$ cat src/rtl/traffic_phase_scheduler.sv
// Two-road traffic light controller with a pedestrian walk phase.
// Round-robin arbitration among road A, road B and pending pedestrian requests.
module traffic_phase_scheduler #(
  parameter int GREEN_MIN = 8,
  parameter int GREEN_MAX = 32,
  parameter int YELLOW_T  = 3,
  parameter int ALL_RED_T = 2,
  parameter int WALK_T    = 6,
  parameter int CW        = 6
) (
  input  logic       clk,
  input  logic       reset,
  input  logic       Sa,
  input  logic       Sb,
  input  logic       Pb,
  output logic       Ga,
  output logic       Ya,
  output logic       Ra,
  output logic       Gb,
  output logic       Yb,
  output logic       Rb,
  output logic       Walk,
  output logic [2:0] phase
);

  typedef enum logic [2:0] {
    ALL_RED  = 3'd0,
    GREEN_A  = 3'd1,
    YELLOW_A = 3'd2,
    GREEN_B  = 3'd3,
    YELLOW_B = 3'd4,
    WALK     = 3'd5
  } state_t;

  typedef enum logic [1:0] {
    SRV_A = 2'd0,
    SRV_B = 2'd1,
    SRV_P = 2'd2
  } srv_t;

  // A misconfigured GREEN_MIN above GREEN_MAX collapses to GREEN_MAX.
  localparam int GMIN_EFF = (GREEN_MIN > GREEN_MAX) ? GREEN_MAX : GREEN_MIN;

  localparam logic [CW-1:0] GMIN_LAST = CW'(GMIN_EFF - 1);
  localparam logic [CW-1:0] GMAX_LAST = CW'(GREEN_MAX - 1);
  localparam logic [CW-1:0] YEL_LAST  = CW'(YELLOW_T - 1);
  localparam logic [CW-1:0] AR_LAST   = CW'(ALL_RED_T - 1);
  localparam logic [CW-1:0] WALK_LAST = CW'(WALK_T - 1);

  state_t        state;
  state_t        state_next;
  state_t        rr_next;
  logic [CW-1:0] cnt;
  logic          ped_pend;
  srv_t          last_served;
  logic          entering;

  assign entering = (state_next != state);

  // State register and the per-state bookkeeping that rides on it.
  always_ff @(posedge clk or posedge reset) begin
    if (reset) begin
      state       <= ALL_RED;
      cnt         <= '0;
      ped_pend    <= 1'b0;
      last_served <= SRV_P;
    end else begin
      state <= state_next;
      cnt   <= entering ? '0 : cnt + CW'(1);
      if (entering && state_next == WALK)
        ped_pend <= 1'b0;
      else if (Pb && state != WALK)
        ped_pend <= 1'b1;
      if (entering) begin
        case (state_next)
          GREEN_A: last_served <= SRV_A;
          GREEN_B: last_served <= SRV_B;
          WALK:    last_served <= SRV_P;
          default: last_served <= last_served;
        endcase
      end
    end
  end

  // Round-robin pick: first requester after last_served in the order A->B->P.
  always_comb begin
    rr_next = GREEN_A;
    case (last_served)
      SRV_A: begin
        if (Sb)            rr_next = GREEN_B;
        else if (ped_pend) rr_next = WALK;
        else if (Sa)       rr_next = GREEN_A;
        else               rr_next = GREEN_B;
      end
      SRV_B: begin
        if (ped_pend)      rr_next = WALK;
        else if (Sa)       rr_next = GREEN_A;
        else if (Sb)       rr_next = GREEN_B;
        else               rr_next = GREEN_A;
      end
      default: begin
        if (Sa)            rr_next = GREEN_A;
        else if (Sb)       rr_next = GREEN_B;
        else if (ped_pend) rr_next = WALK;
        else               rr_next = GREEN_A;
      end
    endcase
  end

  always_comb begin
    state_next = state;
    case (state)
      ALL_RED:  if (cnt == AR_LAST) state_next = rr_next;
      GREEN_A:  if ((cnt >= GMIN_LAST && (Sb || ped_pend)) || cnt == GMAX_LAST)
                  state_next = YELLOW_A;
      YELLOW_A: if (cnt == YEL_LAST) state_next = ALL_RED;
      GREEN_B:  if ((cnt >= GMIN_LAST && (Sa || ped_pend)) || cnt == GMAX_LAST)
                  state_next = YELLOW_B;
      YELLOW_B: if (cnt == YEL_LAST) state_next = ALL_RED;
      WALK:     if (cnt == WALK_LAST) state_next = ALL_RED;
      default:  state_next = ALL_RED;
    endcase
  end

  // Moore lamp decode from the state register only.
  always_comb begin
    Ga   = 1'b0;
    Ya   = 1'b0;
    Ra   = 1'b0;
    Gb   = 1'b0;
    Yb   = 1'b0;
    Rb   = 1'b0;
    Walk = 1'b0;
    case (state)
      GREEN_A:  begin Ga = 1'b1; Rb = 1'b1; end
      YELLOW_A: begin Ya = 1'b1; Rb = 1'b1; end
      GREEN_B:  begin Gb = 1'b1; Ra = 1'b1; end
      YELLOW_B: begin Yb = 1'b1; Ra = 1'b1; end
      WALK:     begin Ra = 1'b1; Rb = 1'b1; Walk = 1'b1; end
      default:  begin Ra = 1'b1; Rb = 1'b1; end
    endcase
  end

  assign phase = state;

endmodule

$ cat config.mk
export PLATFORM = ihp-sg13g2
export DESIGN_NAME = traffic_phase_scheduler
export DESIGN_NICKNAME = d
export VERILOG_FILES = /design/src/rtl/traffic_phase_scheduler.sv
export SDC_FILE = /design/constraint.sdc
export NUM_CORES = 1
export LEC_CHECK = 0
export ABC_AREA = 1
export BUFFER_PORTS_ARGS = -buffer_cell sg13g2_buf_2
export CAP_MARGIN = 10
export CORE_MARGIN = 24
export CORE_UTILIZATION = 35
export CTS_CLUSTER_DIAMETER = 60
export DETAILED_ROUTE_END_ITERATION = 10
export GPL_TIMING_DRIVEN = 0
export HOLD_SLACK_MARGIN = 0.08
export SYNTH_ARGS = -nofsm -noshare
export SYNTH_HDL_FRONTEND = slang
export SYNTH_SLANG_ARGS = --single-unit
$ cat constraint.sdc
create_clock -name clk -period 2.7 [get_ports clk]
set_input_delay 0.405 -clock clk [delete_from_list [all_inputs] [get_ports clk]]
set_output_delay 0.405 -clock clk [all_outputs]
set_load 0.02 [all_outputs]
Yosys cells after proc, flatten, opt, wreduce, memory -nomap -nowiden

Cells that the tools add are included.

Add/subtract/negate cells: 1
Multipliers: 0
Divide/modulo/power cells: 0
$lt $le $gt $ge: 1
Equal/unequal tests: 15
Shift-type cells: 0
Mux-type cells: 27
Bitwise operators: 0
Reductions and logical operators: 16

Operator list:

| operator            | count |
|---|---|
| $mux 3              | 11 |
| $pmux 3 s5          | 1 |
| $eq 3x2->1 const B  | 3 |
| $eq 3x3->1 const B  | 3 |
| $mux 1              | 9 |
| $add 6x1->6 const B | 1 |
| $eq 3x1->1 const B  | 2 |
| $eq 6x1->1 const B  | 1 |
| $eq 6x2->1 const B  | 1 |
| $eq 6x3->1 const B  | 1 |
| $eq 6x5->1 const B  | 1 |
| $ge 6x3->1 const B  | 1 |
| $mux 2              | 3 |
| $mux 6              | 1 |
| $pmux 2 s3          | 1 |
| $pmux 3 s2          | 1 |
| $reduce_or 2->1     | 3 |
| $logic_and 1x1->1   | 4 |
| $logic_or 1x1->1    | 4 |
| $logic_not 3->1     | 1 |
| $ne 3x3->1          | 1 |
| $ne 3x3->1 const B  | 1 |
| $reduce_bool 3->1   | 1 |
| $eq 2x1->1 const B  | 1 |
| 3 further kinds     | 3 |

Flip-flop bits (word level): 12
Bits in latches: 0
Memory bits (writable): 0
ROM bits: 0
Input bits: 5
Output and inout bits: 10
Memories kept: 0

Longest topological paths before layout

Gate-level depths: netlist (run 1).

Word-level depth: 9
Depth in mapped cells: 12
Mapped depth without buffers: 12

Worst setup path before layout (run 1)

Ideal clock, no wire load.

Path kind: reg-to-reg
From: register state[1], in the netlist phase[1]
To: register cnt[0]
Arrival time: 1.154 ns
Required time: 2.578 ns
Setup slack: 1.424 ns
Stages on the path, launching flop included: 9
Path buffers: 0
Period minus slack after synthesis: 1.276 ns
Cell sequence: dfrbpq_1 > inv_1 > nor3_1 > nand3_1 > nand2_1 > nor3_1 > nor2_1 > nand2_2 > nor2b_1

Cells in the longest elaborated chain, start to end: 5
Elaborated cells on any way between the ends: 15

Ends and longest elaborated chain:

| element                                         | RTL line | source |
|---|---|---|
| start: declaration                              | 50       | `state_t state;` |
| start signal: assignment                        | 68       | `state <= state_next;` |
| $eq 3x3->1 / $eq 3x2->1 (equally long branches) | 112      | `case (state)` |
| $reduce_or 2->1 (no source line)                | --       |  |
| $pmux 3 s5                                      | 112      |  |
| $ne 3x3->1 (*)                                  | 58       | `assign entering = (state_next != state);` |
| $mux 6 (*)                                      | 69       | `cnt <= entering ? '0 : cnt + CW'(1);` |
| end signal: assignment                          | 69       |  |
| end: declaration                                | 53       | `logic [CW-1:0] cnt;` |

Mark *: on every way between the ends. The rest lies on a longest branch, timed or not.
A chain may end at the register's enable or synchronous reset.

Worst setup path in the final report (run 1)

From: register state[0], in the netlist phase[0]
To: output port Rb

Cells in the longest elaborated chain, start to end: 3
Elaborated cells on any way between the ends: 4

Ends and longest elaborated chain:

| element                                         | RTL line | source |
|---|---|---|
| $eq 3x3->1 / $eq 3x2->1 (equally long branches) | 134      | `case (state)` |
| $reduce_or 2->1 (no source line) (*)            | --       |  |
| $mux 1 (*)                                      | 134      |  |
| end: declaration                                | 21       | `output logic Rb,` |

Marked as above.

==> results of run 1 <==
==> layout make-up <==
class	instances	area [um2]
Inverter	14	83.5
Clock buffer	3	27.2
Fill cell	252	2260
Timing Repair Buffer	16	142
Multi-Input combinational cell	84	737
Sequential cell	12	588
==> metrics by stage <==
step / util / hold slack [ps] / cell area (um2) / power (mW)
after floorplan: - / 278 / 1410 / 0.582
after global placement: 0.401 / 295 / 1530 / 0.677
after detailed placement: 0.404 / 305 / 1550 / 0.683
after CTS: 0.411 / 324 / 1580 / 0.742
after global routing: 0.411 / 352 / 1580 / 0.792
final: 0.411 / 320 / 1580 / 0.735
==> synth_stat cells, drive strengths merged <==
cell type and instances:
a21o 1, nor2 17, nand2 22, inv 14, dfrbpq 12, a21oi 6, or2 2, nor2b 9
o21ai 3, nand2b 4, nand3 7, xnor2 3, nor3 10
==> state kept, by name, summed over array words and instances (netlist names) <==
signal and count:
phase 3, ped_pend 1, cnt 6, last_served 2
==> report_power, final <==
| part | switching (mW) | internal (mW) | total (mW) |
|---|---|---|---|
| Combinational | 0.192 | 0.128 | 0.320 |
| Clock | 0.0391 | 0.0224 | 0.0616 |
| Sequential | 0.0370 | 0.317 | 0.354 |
==> worst min-delay path: stages (launching register included) <==
cell and delay [ps]:
sg13g2_dfrbpq_1 200, sg13g2_inv_1 40, sg13g2_a21oi_1 50
==> cell families after synthesis <==
group / count (synthesis) / share of synthesized area
AND/OR/NAND/NOR: 71 / 0.425
buffers and inverters: 14 / 0.0593
flip-flops: 12 / 0.418
AO/OA/AOI/OAI: 10 / 0.0670
XOR/XNOR: 3 / 0.0309
==> how the worst max path moves through the flow <==
stage	end	slack [ps]	depth (start not counted)
after CTS	Rb	1360	4
after floorplan	cnt[0]	1420	8
after global routing	cnt[0]	1220	8
final	Rb	1350	4
after global placement	cnt[0]	1350	13
after detailed placement	cnt[2]	1300	13
==> metal layers <==
layer / routed length (um) / track usage
Metal2: 1610 / 0.0953
Metal3: 963 / 0.0416
Metal4: 42 / 0
Metal5: 0 / 0
==> impl_metrics.sql, run 1 <==
INSERT INTO impl_metrics (metric_group, metric, value, unit) VALUES
('grt', 'globalRoute.totalOverflow', '0', ''),
('synth', 'synth_largest_area_cell', 'sg13g2_dfrbpq_1', ''),
('synth', 'syn_area_per_cell', '12.8', 'um2'),
('power_and_ir_drop', 'leakagePower', '147', 'nW'),
('detailed_routing', 'drcViolationCount', '0', ''),
('critical_path', 'critical_path.reg2reg.startpoint', 'cnt[1]', ''),
('clocking', 'ctsResizeCount', '0', ''),
('grt', 'grt_pass1_wl', '4370', 'um'),
('floorplan', 'die_height', '111', 'um'),
('clocking', 'cts.sink_count', '12', ''),
('critical_path', 'crit_arrival', '950', 'ps'),
('power_and_ir_drop', 'power.density', '466', 'nW/um2'),
('synth', 'synth.cell_area', '1410', 'um2'),
('layout', 'num_antenna_cells', '0', ''),
('synth', 'yosys.area.top_type_share', '0.418', ''),
('critical_path', 'cell_family_with_the_largest_share_of_critical_path_delay', 'simple AND/OR/NAND/NOR gates', ''),
('synth', 'ys.warnings.count', '1', ''),
('clocking', 'clock_tree_from_tritoncts', 'done', ''),
('timing', 'period_minus_slack', '1350', 'ps'),
('clocking', 'cts_htree_levels', '1', ''),
('place', 'post-place-ws', '1300', 'ps'),
('flow_run', 'drv.max_cap_violation_count', '0', ''),
('detailed_routing', 'firstDrtPassIters', '4', ''),
('timing', 'max-slew-margin-rel', '0.887', ''),
('timing', 'drv_fanout', '0', ''),
('grt', 'maximum_number_of_pins_on_one_net_before_global_route_repair', '9', ''),
('critical_path', 'reg2reg_to', 'cnt[0]', ''),
('grt', 'global_route_usage_over_all_layers', '0.0325', ''),
('floorplan', 'boundaryPins', '15', ''),
('floorplan', 'fp.dieW', '111', 'um'),
('critical_path', 'cpPeakStageDelay', '260', 'ps'),
('synth', 'yosys.cell_types.count', '18', ''),
('hold_path', 'worstHoldEndpoint', 'last_served[1]', ''),
('floorplan', 'placementRows', '16', ''),
('critical_path', 'critPathLaunchType', 'flip-flop', ''),
('critical_path', 'cp_max_fo', '6', ''),
('layout', 'final_nets', '136', ''),
('synth', 'syn-num-nets', '115', ''),
('critical_path', 'reg2reg_depth', '8', ''),
('hold_path', 'hold_depth', '2', ''),
('timing', 'final_min_period_over_clock_period', '0.501', ''),
('clocking', 'hold_buffers', '0', ''),
('place', 'placed_cells_incl_taps', '126', ''),
('clocking', 'postCtsSetupRepairBufs', '0', ''),
('place', 'dpl.hpwl', '2190', 'um'),
('critical_path', 'endpoint_kind', 'primary output', ''),
('critical_path', 'worstPathRequired', '2300', 'ps'),
('synth', 'syn-instance-count', '110', ''),
('clocking', 'clock_latency_on_the_worst_skew_pair', '170', 'ps'),
('clocking', 'cts_root_buffer', 'sg13g2_buf_2', ''),
('layout', 'stdcell_count', '129', ''),
('hold_path', 'holdCritPathClass', 'reg2reg', ''),
('outcome', 'outcome', 'finished, final reports clean', ''),
('floorplan', 'coreArea', '3830', 'um2'),
('power_and_ir_drop', 'vdd_drop_max', '3460', 'uV'),
('timing', 'setup_viol', '0', ''),
('floorplan', 'die_area', '12400', 'um2'),
('detailed_routing', 'vias', '717', ''),
('clocking', 'clk_pin_slew_worst_paths', '80', 'ps'),
('critical_path', 'slowest_stage', 'sg13g2_dfrbpq_1', ''),
('timing', 'final_max_slew_viol_count', '0', ''),
('timing', 'final_hold_viol_count', '0', ''),
('timing', 'timing.final.ws_setup', '1350', 'ps'),
('layout', 'drive_above_1_share', '0.186', ''),
('layout', 'top_library_cells_by_usage_in_the_layout_fill_and_taps_aside', 'sg13g2_nand2_1 (20), sg13g2_buf_2 (17), sg13g2_nor2_1 (16)', ''),
('synth', 'post_synth_main_area_contributors', 'sg13g2_dfrbpq_1 (42%), sg13g2_nand2_1 (10%), sg13g2_nor2_1 (8.2%)', ''),
('critical_path', 'critical_path_class', 'reg2out', ''),
('timing', 'finalClockSkew', '7.49', 'ps'),
('synth', 'synth_seq_area_share', '0.418', ''),
('critical_path', 'critical_path.cell_chain', 'inv_1, nor3_1, nor2_1, buf_2', ''),
('clocking', 'cts.path.max_buffers', '2', '');
No activity file was read; power rests on OpenSTA's default activity.
==> inputs of run 2 (changes only) <==
==> constraint.sdc (replaced) <==
create_clock -name clk -period 1.33 [get_ports clk]
set_input_delay 0.1995 -clock clk [delete_from_list [all_inputs] [get_ports clk]]
set_output_delay 0.1995 -clock clk [all_outputs]
set_load 0.02 [all_outputs]
==> run 2 against run 1 <==
Clock power up 96%. Via count up 2.9%. Design area up 7.6%.
==> impl_metrics.sql, run 2 (synthesis gave the netlist of run 1 again) <==
INSERT INTO impl_metrics (metric_group, metric, value, unit) VALUES
('outcome', 'outcome', 'finished, final reports clean', ''),
('layout', 'regMostFlops', 'cnt', ''),
('detailed_routing', 'drt.antenna.violating_nets', '0', ''),
('power_and_ir_drop', 'leakagePower', '141', 'nW'),
('clocking', 'clock_tree_from_tritoncts', 'done', ''),
('clocking', 'number_of_buffers_added_by_the_clock_tree_synthesis_step', '3', ''),
('timing', 'setup_tns', '0', 'ps'),
('timing', 'fmaxAchievable', '807', 'MHz'),
('critical_path', 'endpoint_kind', 'flip-flop', ''),
('power_and_ir_drop', 'power.share.sequential', '0.474', ''),
('floorplan', 'tapCellCount', '0', ''),
('power_and_ir_drop', 'combinationalPowerShare', '0.449', ''),
('layout', 'final_nets', '143', ''),
('critical_path', 'path_depth', '11', ''),
('layout', 'top_library_cells_by_usage_in_the_layout_fill_and_taps_aside', 'sg13g2_nand2_1 (18), sg13g2_buf_2 (17), sg13g2_nor2_1 (14)', ''),
('critical_path', 'critical_path_class', 'reg2reg', ''),
('critical_path', 'cp_max_fo', '6', ''),
('power_and_ir_drop', 'vdd_drop_max', '4390', 'uV'),
('timing', 'finalClockSkew', '3.46', 'ps'),
('timing', 'final_hold_viol_count', '0', ''),
('clocking', 'cts.path.max_buffers', '2', ''),
('timing', 'period_minus_slack', '1240', 'ps'),
('critical_path', 'critical_path_launch_point', 'cnt[0]', ''),
('detailed_routing', 'drt_iter0_markers', '55', ''),
('detailed_routing', 'firstDrtPassIters', '4', ''),
('place', 'placed_cells_incl_taps', '126', ''),
('power_and_ir_drop', 'sw_frac_of_total', '0.367', ''),
('timing', 'max-slew-margin-rel', '0.911', ''),
('layout', 'stdcell_count', '136', ''),
('hold_path', 'hold_depth', '3', ''),
('critical_path', 'cell_family_with_the_largest_share_of_critical_path_delay', 'simple AND/OR/NAND/NOR gates', ''),
('clocking', 'clock_latency_on_the_worst_skew_pair', '170', 'ps'),
('timing', 'final_max_slew_viol_count', '0', ''),
('timing', 'worst_pin_slew', '222', 'ps'),
('layout', 'num_antenna_cells', '0', ''),
('critical_path', 'crit_arrival', '1300', 'ps'),
('critical_path', 'critical_path.cell_chain', 'nand2_2, nor3_2, nand3_1, buf_4, buf_1, nand3_1, nand2_1, nor3_1, nor2_1, nand2_2, nor2b_1', ''),
('hold_path', 'hold_path_startpoint', 'Pb', ''),
('grt', 'grt_antenna_before_repair', '0', ''),
('timing', 'drv_fanout', '0', ''),
('flow_run', 'drv.max_cap_violation_count', '0', ''),
('power_and_ir_drop', 'p_total', '1.55', 'mW'),
('critical_path', 'slowest_stage', 'sg13g2_dfrbpq_2', ''),
('layout', 'area_growth', '20.5', '%'),
('detailed_routing', 'routed_wl', '2740', 'um'),
('floorplan', 'fp.dieW', '111', 'um'),
('floorplan', 'placementRows', '16', ''),
('critical_path', 'critical_path.reg2reg.startpoint', 'cnt[0]', ''),
('floorplan', 'boundaryPins', '15', ''),
('floorplan', 'die_height', '111', 'um'),
('floorplan', 'coreArea', '3830', 'um2'),
('place', 'post-place-ws', '32.9', 'ps'),
('place', 'gpl.final_weighted_congestion', '0.484', ''),
('layout', 'layout_commonest_cell', 'sg13g2_nand2_1', ''),
('clocking', 'clk_pin_slew_worst_paths', '70', 'ps'),
('timing', 'setup_viol', '0', ''),
('critical_path', 'cpPeakStageDelay', '220', 'ps'),
('clocking', 'cts.sink_count', '12', ''),
('detailed_routing', 'detail_route.wl_per_cell', '20.1', 'um'),
('power_and_ir_drop', 'power_switching', '570', 'uW'),
('critical_path', 'reg2reg_depth', '11', ''),
('clocking', 'cts_root_buffer', 'sg13g2_buf_2', ''),
('power_and_ir_drop', 'power.density', '917', 'nW/um2'),
('grt', 'vias_in_the_first_global_route', '730', ''),
('detailed_routing', 'post_drt_via_cell_ratio', '5.43', ''),
('clocking', 'hold_buffers', '0', ''),
('grt', 'grt_pass1_wl', '4370', 'um'),
('floorplan', 'die_area', '12400', 'um2'),
('power_and_ir_drop', 'cellInternalPower', '984', 'uW'),
('grt', 'globalRoute.totalOverflow', '0', ''),
('critical_path', 'critPathLaunchType', 'flip-flop', ''),
('timing', 'timing.final.ws_setup', '90.7', 'ps'),
('floorplan', 'initial_cell_density_of_the_core', '0.367', ''),
('critical_path', 'critical_path.n_buffers_inverters', '2', ''),
('detailed_routing', 'vias', '738', ''),
('timing', 'final_min_period_over_clock_period', '0.932', ''),
('critical_path', 'worstPathRequired', '1390', 'ps'),
('place', 'dpl.hpwl', '2190', 'um'),
('hold_path', 'holdCritPathClass', 'in2reg', ''),
('timing', 'fin_hold_ws', '220', 'ps'),
('layout', 'drive_above_1_share', '0.301', ''),
('power_and_ir_drop', 'clkPwrFrac', '0.078', ''),
('place', 'port_buffers', '14', ''),
('clocking', 'cts_htree_levels', '1', ''),
('layout', 'max_reg_flops', '6', ''),
('detailed_routing', 'drcViolationCount', '0', ''),
('grt', 'maximum_number_of_pins_on_one_net_before_global_route_repair', '9', ''),
('grt', 'global_route_usage_over_all_layers', '0.0325', '');
run 2: worst paths after layout:
check	end	slack (ps)
worst min-delay path	ped_pend	220
worst max register to register	cnt[0]	90
worst min register to register	last_served[1]	320
worst max-delay path	cnt[0]	90
max in group asynchronous	last_served[1]	810
min in group asynchronous	phase[1]	390
run 2: repair_timing:
| action | in CTS | in global routing |
|---|---|---|
| endpoints found under the setup margin | 0 | 6 |
| gates resized for setup | 0 | 16 |
| setup buffers | 0 | 7 |
run 2: cell type report:
| class | instances | area [um2] |
|---|---|---|
| inverter | 14 | 85.3 |
| fill | 252 | 2140 |
| multi-input combinational | 84 | 786 |
| sequential | 12 | 599 |
| clock buffer | 3 | 27.2 |
| timing repair buffer | 23 | 200 |
run 2: metal layers:
metal / up-vias / global-route usage / wire length (um) / share of wire
Metal1: 409 / - / - / -
Metal4: 0 / 0 / 55 / 0.020
Metal2: 315 / 0.0953 / 1720 / 0.63
Metal5: - / 0 / 0 / 0
Metal3: 14 / 0.0416 / 960 / 0.35
run 2: power by group through the flow:
| stage | Combinational (mW) | Clock [mW] | Sequential, mW |
|---|---|---|---|
| after global routing | 0.787 | 0.141 | 0.748 |
| final | 0.698 | 0.121 | 0.737 |
| after detailed placement | 0.655 | 0 | 0.731 |
| after floorplan | 0.445 | 0 | 0.736 |
| after CTS | 0.662 | 0.127 | 0.718 |
| after global placement | 0.645 | 0 | 0.728 |
run 2: through the flow:
stage	util	cell area (um2)
2_1_floorplan	-	1410
3_3_place_gp	0.401	1530
3_5_place_dp	0.404	1550
4_1_cts	0.411	1580
5_1_grt	0.443	1700
6_report	0.443	1700
run 2: worst min-delay path, delay by kind of cell:
kind | cells | cell delay [ps]
simple gates | 1 | 40
buf+inv | 1 | 60
compound gates | 1 | 70
==> inputs of run 3 (changes only) <==
--- a/config.mk
+++ b/config.mk
@@ -8,12 +8,15 @@
 export ABC_AREA = 1
 export BUFFER_PORTS_ARGS = -buffer_cell sg13g2_buf_2
 export CAP_MARGIN = 10
+export CELL_PAD_IN_SITES_DETAIL_PLACEMENT = 0
+export CELL_PAD_IN_SITES_GLOBAL_PLACEMENT = 1
 export CORE_MARGIN = 24
 export CORE_UTILIZATION = 35
 export CTS_CLUSTER_DIAMETER = 60
 export DETAILED_ROUTE_END_ITERATION = 10
 export GPL_TIMING_DRIVEN = 0
 export HOLD_SLACK_MARGIN = 0.08
+export PLACE_DENSITY_LB_ADDON = 0.1
 export SYNTH_ARGS = -nofsm -noshare
 export SYNTH_HDL_FRONTEND = slang
 export SYNTH_SLANG_ARGS = --single-unit
==> run 3 against run 2 <==
Maximum frequency grew 1.3%. Critical path depth shrank 2. Non-clock buffer count grew 5. Global-route usage grew 0.092 points. Via count grew 1.2%. Cell count grew 3.7%. Die area is the same. Utilization grew 0.57 points. Combinational power grew 2%. Clock skew shrank 2.9 ps. Worst hold slack is essentially flat.
==> impl_metrics.sql, run 3 (synthesis gave the netlist of run 1 again) <==
INSERT INTO impl_metrics (metric_group, metric, value, unit) VALUES
('detailed_routing', 'drt-metal2-wl', '1500', 'um'),
('place', 'gpl.final_weighted_congestion', '0.468', ''),
('clocking', 'clk_pin_slew_worst_paths', '70', 'ps'),
('floorplan', 'die_area', '12400', 'um2'),
('layout', 'final_nets', '148', ''),
('floorplan', 'boundaryPins', '15', ''),
('layout', 'layout.filler_cells', '258', ''),
('floorplan', 'tapCellCount', '0', ''),
('detailed_routing', 'routed_wl', '2810', 'um'),
('floorplan', 'die_height', '111', 'um'),
('clocking', 'cts.path.max_buffers', '2', ''),
('floorplan', 'fp.dieW', '111', 'um'),
('layout', 'multiInputGateArea', '773', 'um2'),
('timing', 'final_max_slew_viol_count', '0', ''),
('detailed_routing', 'uppermost_metal_layer_occupied_by_signal_nets', 'Metal5', ''),
('timing', 'timing.final.ws_setup', '107', 'ps'),
('outcome', 'outcome', 'finished, final reports clean', ''),
('detailed_routing', 'drcViolationCount', '0', ''),
('timing', 'max-slew-margin-rel', '0.897', ''),
('place', 'dpl.hpwl', '2180', 'um'),
('place', 'post-place-ws', '19.1', 'ps'),
('timing', 'fmaxAchievable', '818', 'MHz'),
('grt', 'maximum_number_of_pins_on_one_net_before_global_route_repair', '9', ''),
('clocking', 'hold_buffers', '0', ''),
('timing', 'setup_tns', '0', 'ps'),
('layout', 'top_library_cells_by_usage_in_the_layout_fill_and_taps_aside', 'sg13g2_nand2_1 (18), sg13g2_buf_2 (17), sg13g2_nor2_1 (14)', ''),
('critical_path', 'critical_path_class', 'reg2reg', ''),
('critical_path', 'critPathLaunchType', 'flip-flop', ''),
('layout', 'max_reg_flops', '6', ''),
('detailed_routing', 'post_drt_via_cell_ratio', '5.30', ''),
('place', 'placed_cells_incl_taps', '126', ''),
('layout', 'area_growth', '22.0', '%'),
('timing', 'drv_fanout', '0', ''),
('grt', 'vias_in_the_first_global_route', '764', ''),
('floorplan', 'initial_cell_density_of_the_core', '0.367', ''),
('timing', 'period_minus_slack', '1220', 'ps'),
('detailed_routing', 'drt_iter0_markers', '27', ''),
('layout', 'num_antenna_cells', '0', ''),
('clocking', 'number_of_buffers_added_by_the_clock_tree_synthesis_step', '3', ''),
('grt', 'grt_antenna_before_repair', '0', ''),
('critical_path', 'cp_max_fo', '6', ''),
('floorplan', 'coreArea', '3830', 'um2'),
('critical_path', 'crit_arrival', '1270', 'ps'),
('clocking', 'cts_root_buffer', 'sg13g2_buf_2', ''),
('clocking', 'clock_latency_on_the_worst_skew_pair', '170', 'ps'),
('timing', 'final_min_period_over_clock_period', '0.919', ''),
('hold_path', 'holdCritPathClass', 'in2reg', ''),
('layout', 'drive_above_1_share', '0.277', ''),
('detailed_routing', 'firstDrtPassIters', '4', ''),
('timing', 'setup_viol', '0', ''),
('power_and_ir_drop', 'vdd_drop_max', '5170', 'uV'),
('timing', 'final_hold_viol_count', '0', ''),
('floorplan', 'placementRows', '16', ''),
('layout', 'sequential_cell_area', '597', 'um2'),
('detailed_routing', 'vias', '747', ''),
('detailed_routing', 'metal3WireLength', '1270', 'um'),
('grt', 'grt_pass1_wl', '4580', 'um'),
('flow_run', 'drv.max_cap_violation_count', '0', ''),
('timing', 'worst_pin_slew', '258', 'ps'),
('critical_path', 'endpoint_kind', 'flip-flop', ''),
('layout', 'design_area', '1720', 'um2'),
('grt', 'global_route_usage_over_all_layers', '0.0334', ''),
('detailed_routing', 'drt.antenna.violating_nets', '0', ''),
('place', 'port_buffers', '14', ''),
('timing', 'finalClockSkew', '0.569', 'ps'),
('clocking', 'cts_htree_levels', '1', ''),
('timing', 'fin_hold_ws', '219', 'ps'),
('detailed_routing', 'detail_route.wl_per_cell', '19.9', 'um'),
('layout', 'stdcell_count', '141', ''),
('clocking', 'clock_tree_from_tritoncts', 'done', ''),
('detailed_routing', 'wl_metal4', '26', 'um'),
('critical_path', 'worstPathRequired', '1380', 'ps'),
('layout', 'layout_commonest_cell', 'sg13g2_nand2_1', ''),
('grt', 'globalRoute.totalOverflow', '0', ''),
('power_and_ir_drop', 'leakagePower', '136', 'nW'),
('clocking', 'cts.sink_count', '12', ''),
('layout', 'regMostFlops', 'cnt', ''),
('power_and_ir_drop', 'power.density', '911', 'nW/um2'),
('place', 'placed_cell_area', '1550', 'um2');
run 3: cell types whose count changed in the layout (fill, tap and decap cells not counted), sizes merged:
cell and change:
buf +5
run 3: layout make-up:
type | instances | share of cell area
clock buffer | 3 | 0.0158
inverter | 14 | 0.0496
multi-input combinational | 84 | 0.450
sequential | 12 | 0.347
timing repair buffer | 28 | 0.137
run 3: path summary, 6_finish.rpt:
path	start	endpoint	slack (ps)	depth (start not counted)
worst max-delay path	cnt[0]	cnt[5]	110	9
worst min-delay path	Pb	ped_pend	220	3
worst max register to register	cnt[0]	cnt[5]	110	9
worst min register to register	last_served[1]	last_served[1]	320	2
max in group asynchronous	reset	ped_pend	790	3
min in group asynchronous	reset	phase[0]	380	3
run 3: critical path: stages, from the launching register on:
cell and delay (ps):
sg13g2_dfrbpq_2 230, sg13g2_nand2_2 70, sg13g2_nor3_2 130, sg13g2_nand3_1 100
sg13g2_buf_4 100, sg13g2_a21oi_1 130, sg13g2_nor3_1 70, sg13g2_nor2_1 80
sg13g2_nand2_2 120, sg13g2_nor2b_1 70
run 3: routing by layer:
| layer | up-vias | global-route usage |
|---|---|---|
| Metal1 | 419 | - |
| Metal2 | 318 | 0.0841 |
| Metal3 | 7 | 0.0533 |
| Metal4 | 3 | 0 |
| Metal5 | - | 0 |
run 3: timing repair:
action / CTS / global route
cloned: 0 / 0
gates resized for setup: 1 / 13
endpoints found under the setup margin: 1 / 6
setup buffers: 3 / 9
pin swaps: 1 / 6
hold endpoints to repair: 0 / 0
run 3: per-stage QoR:
step,util,power (mW)
floorplan,-,1.18
global placement,0.401,1.40
detailed placement,0.404,1.39
CTS,0.419,1.52
global route,0.448,1.69
finish,0.448,1.56
run 3: report_power, final:
part,internal (mW),switching [mW]
clock,0.0454,0.0773
combinational,0.293,0.417
sequential,0.653,0.0790
total,0.991,0.573
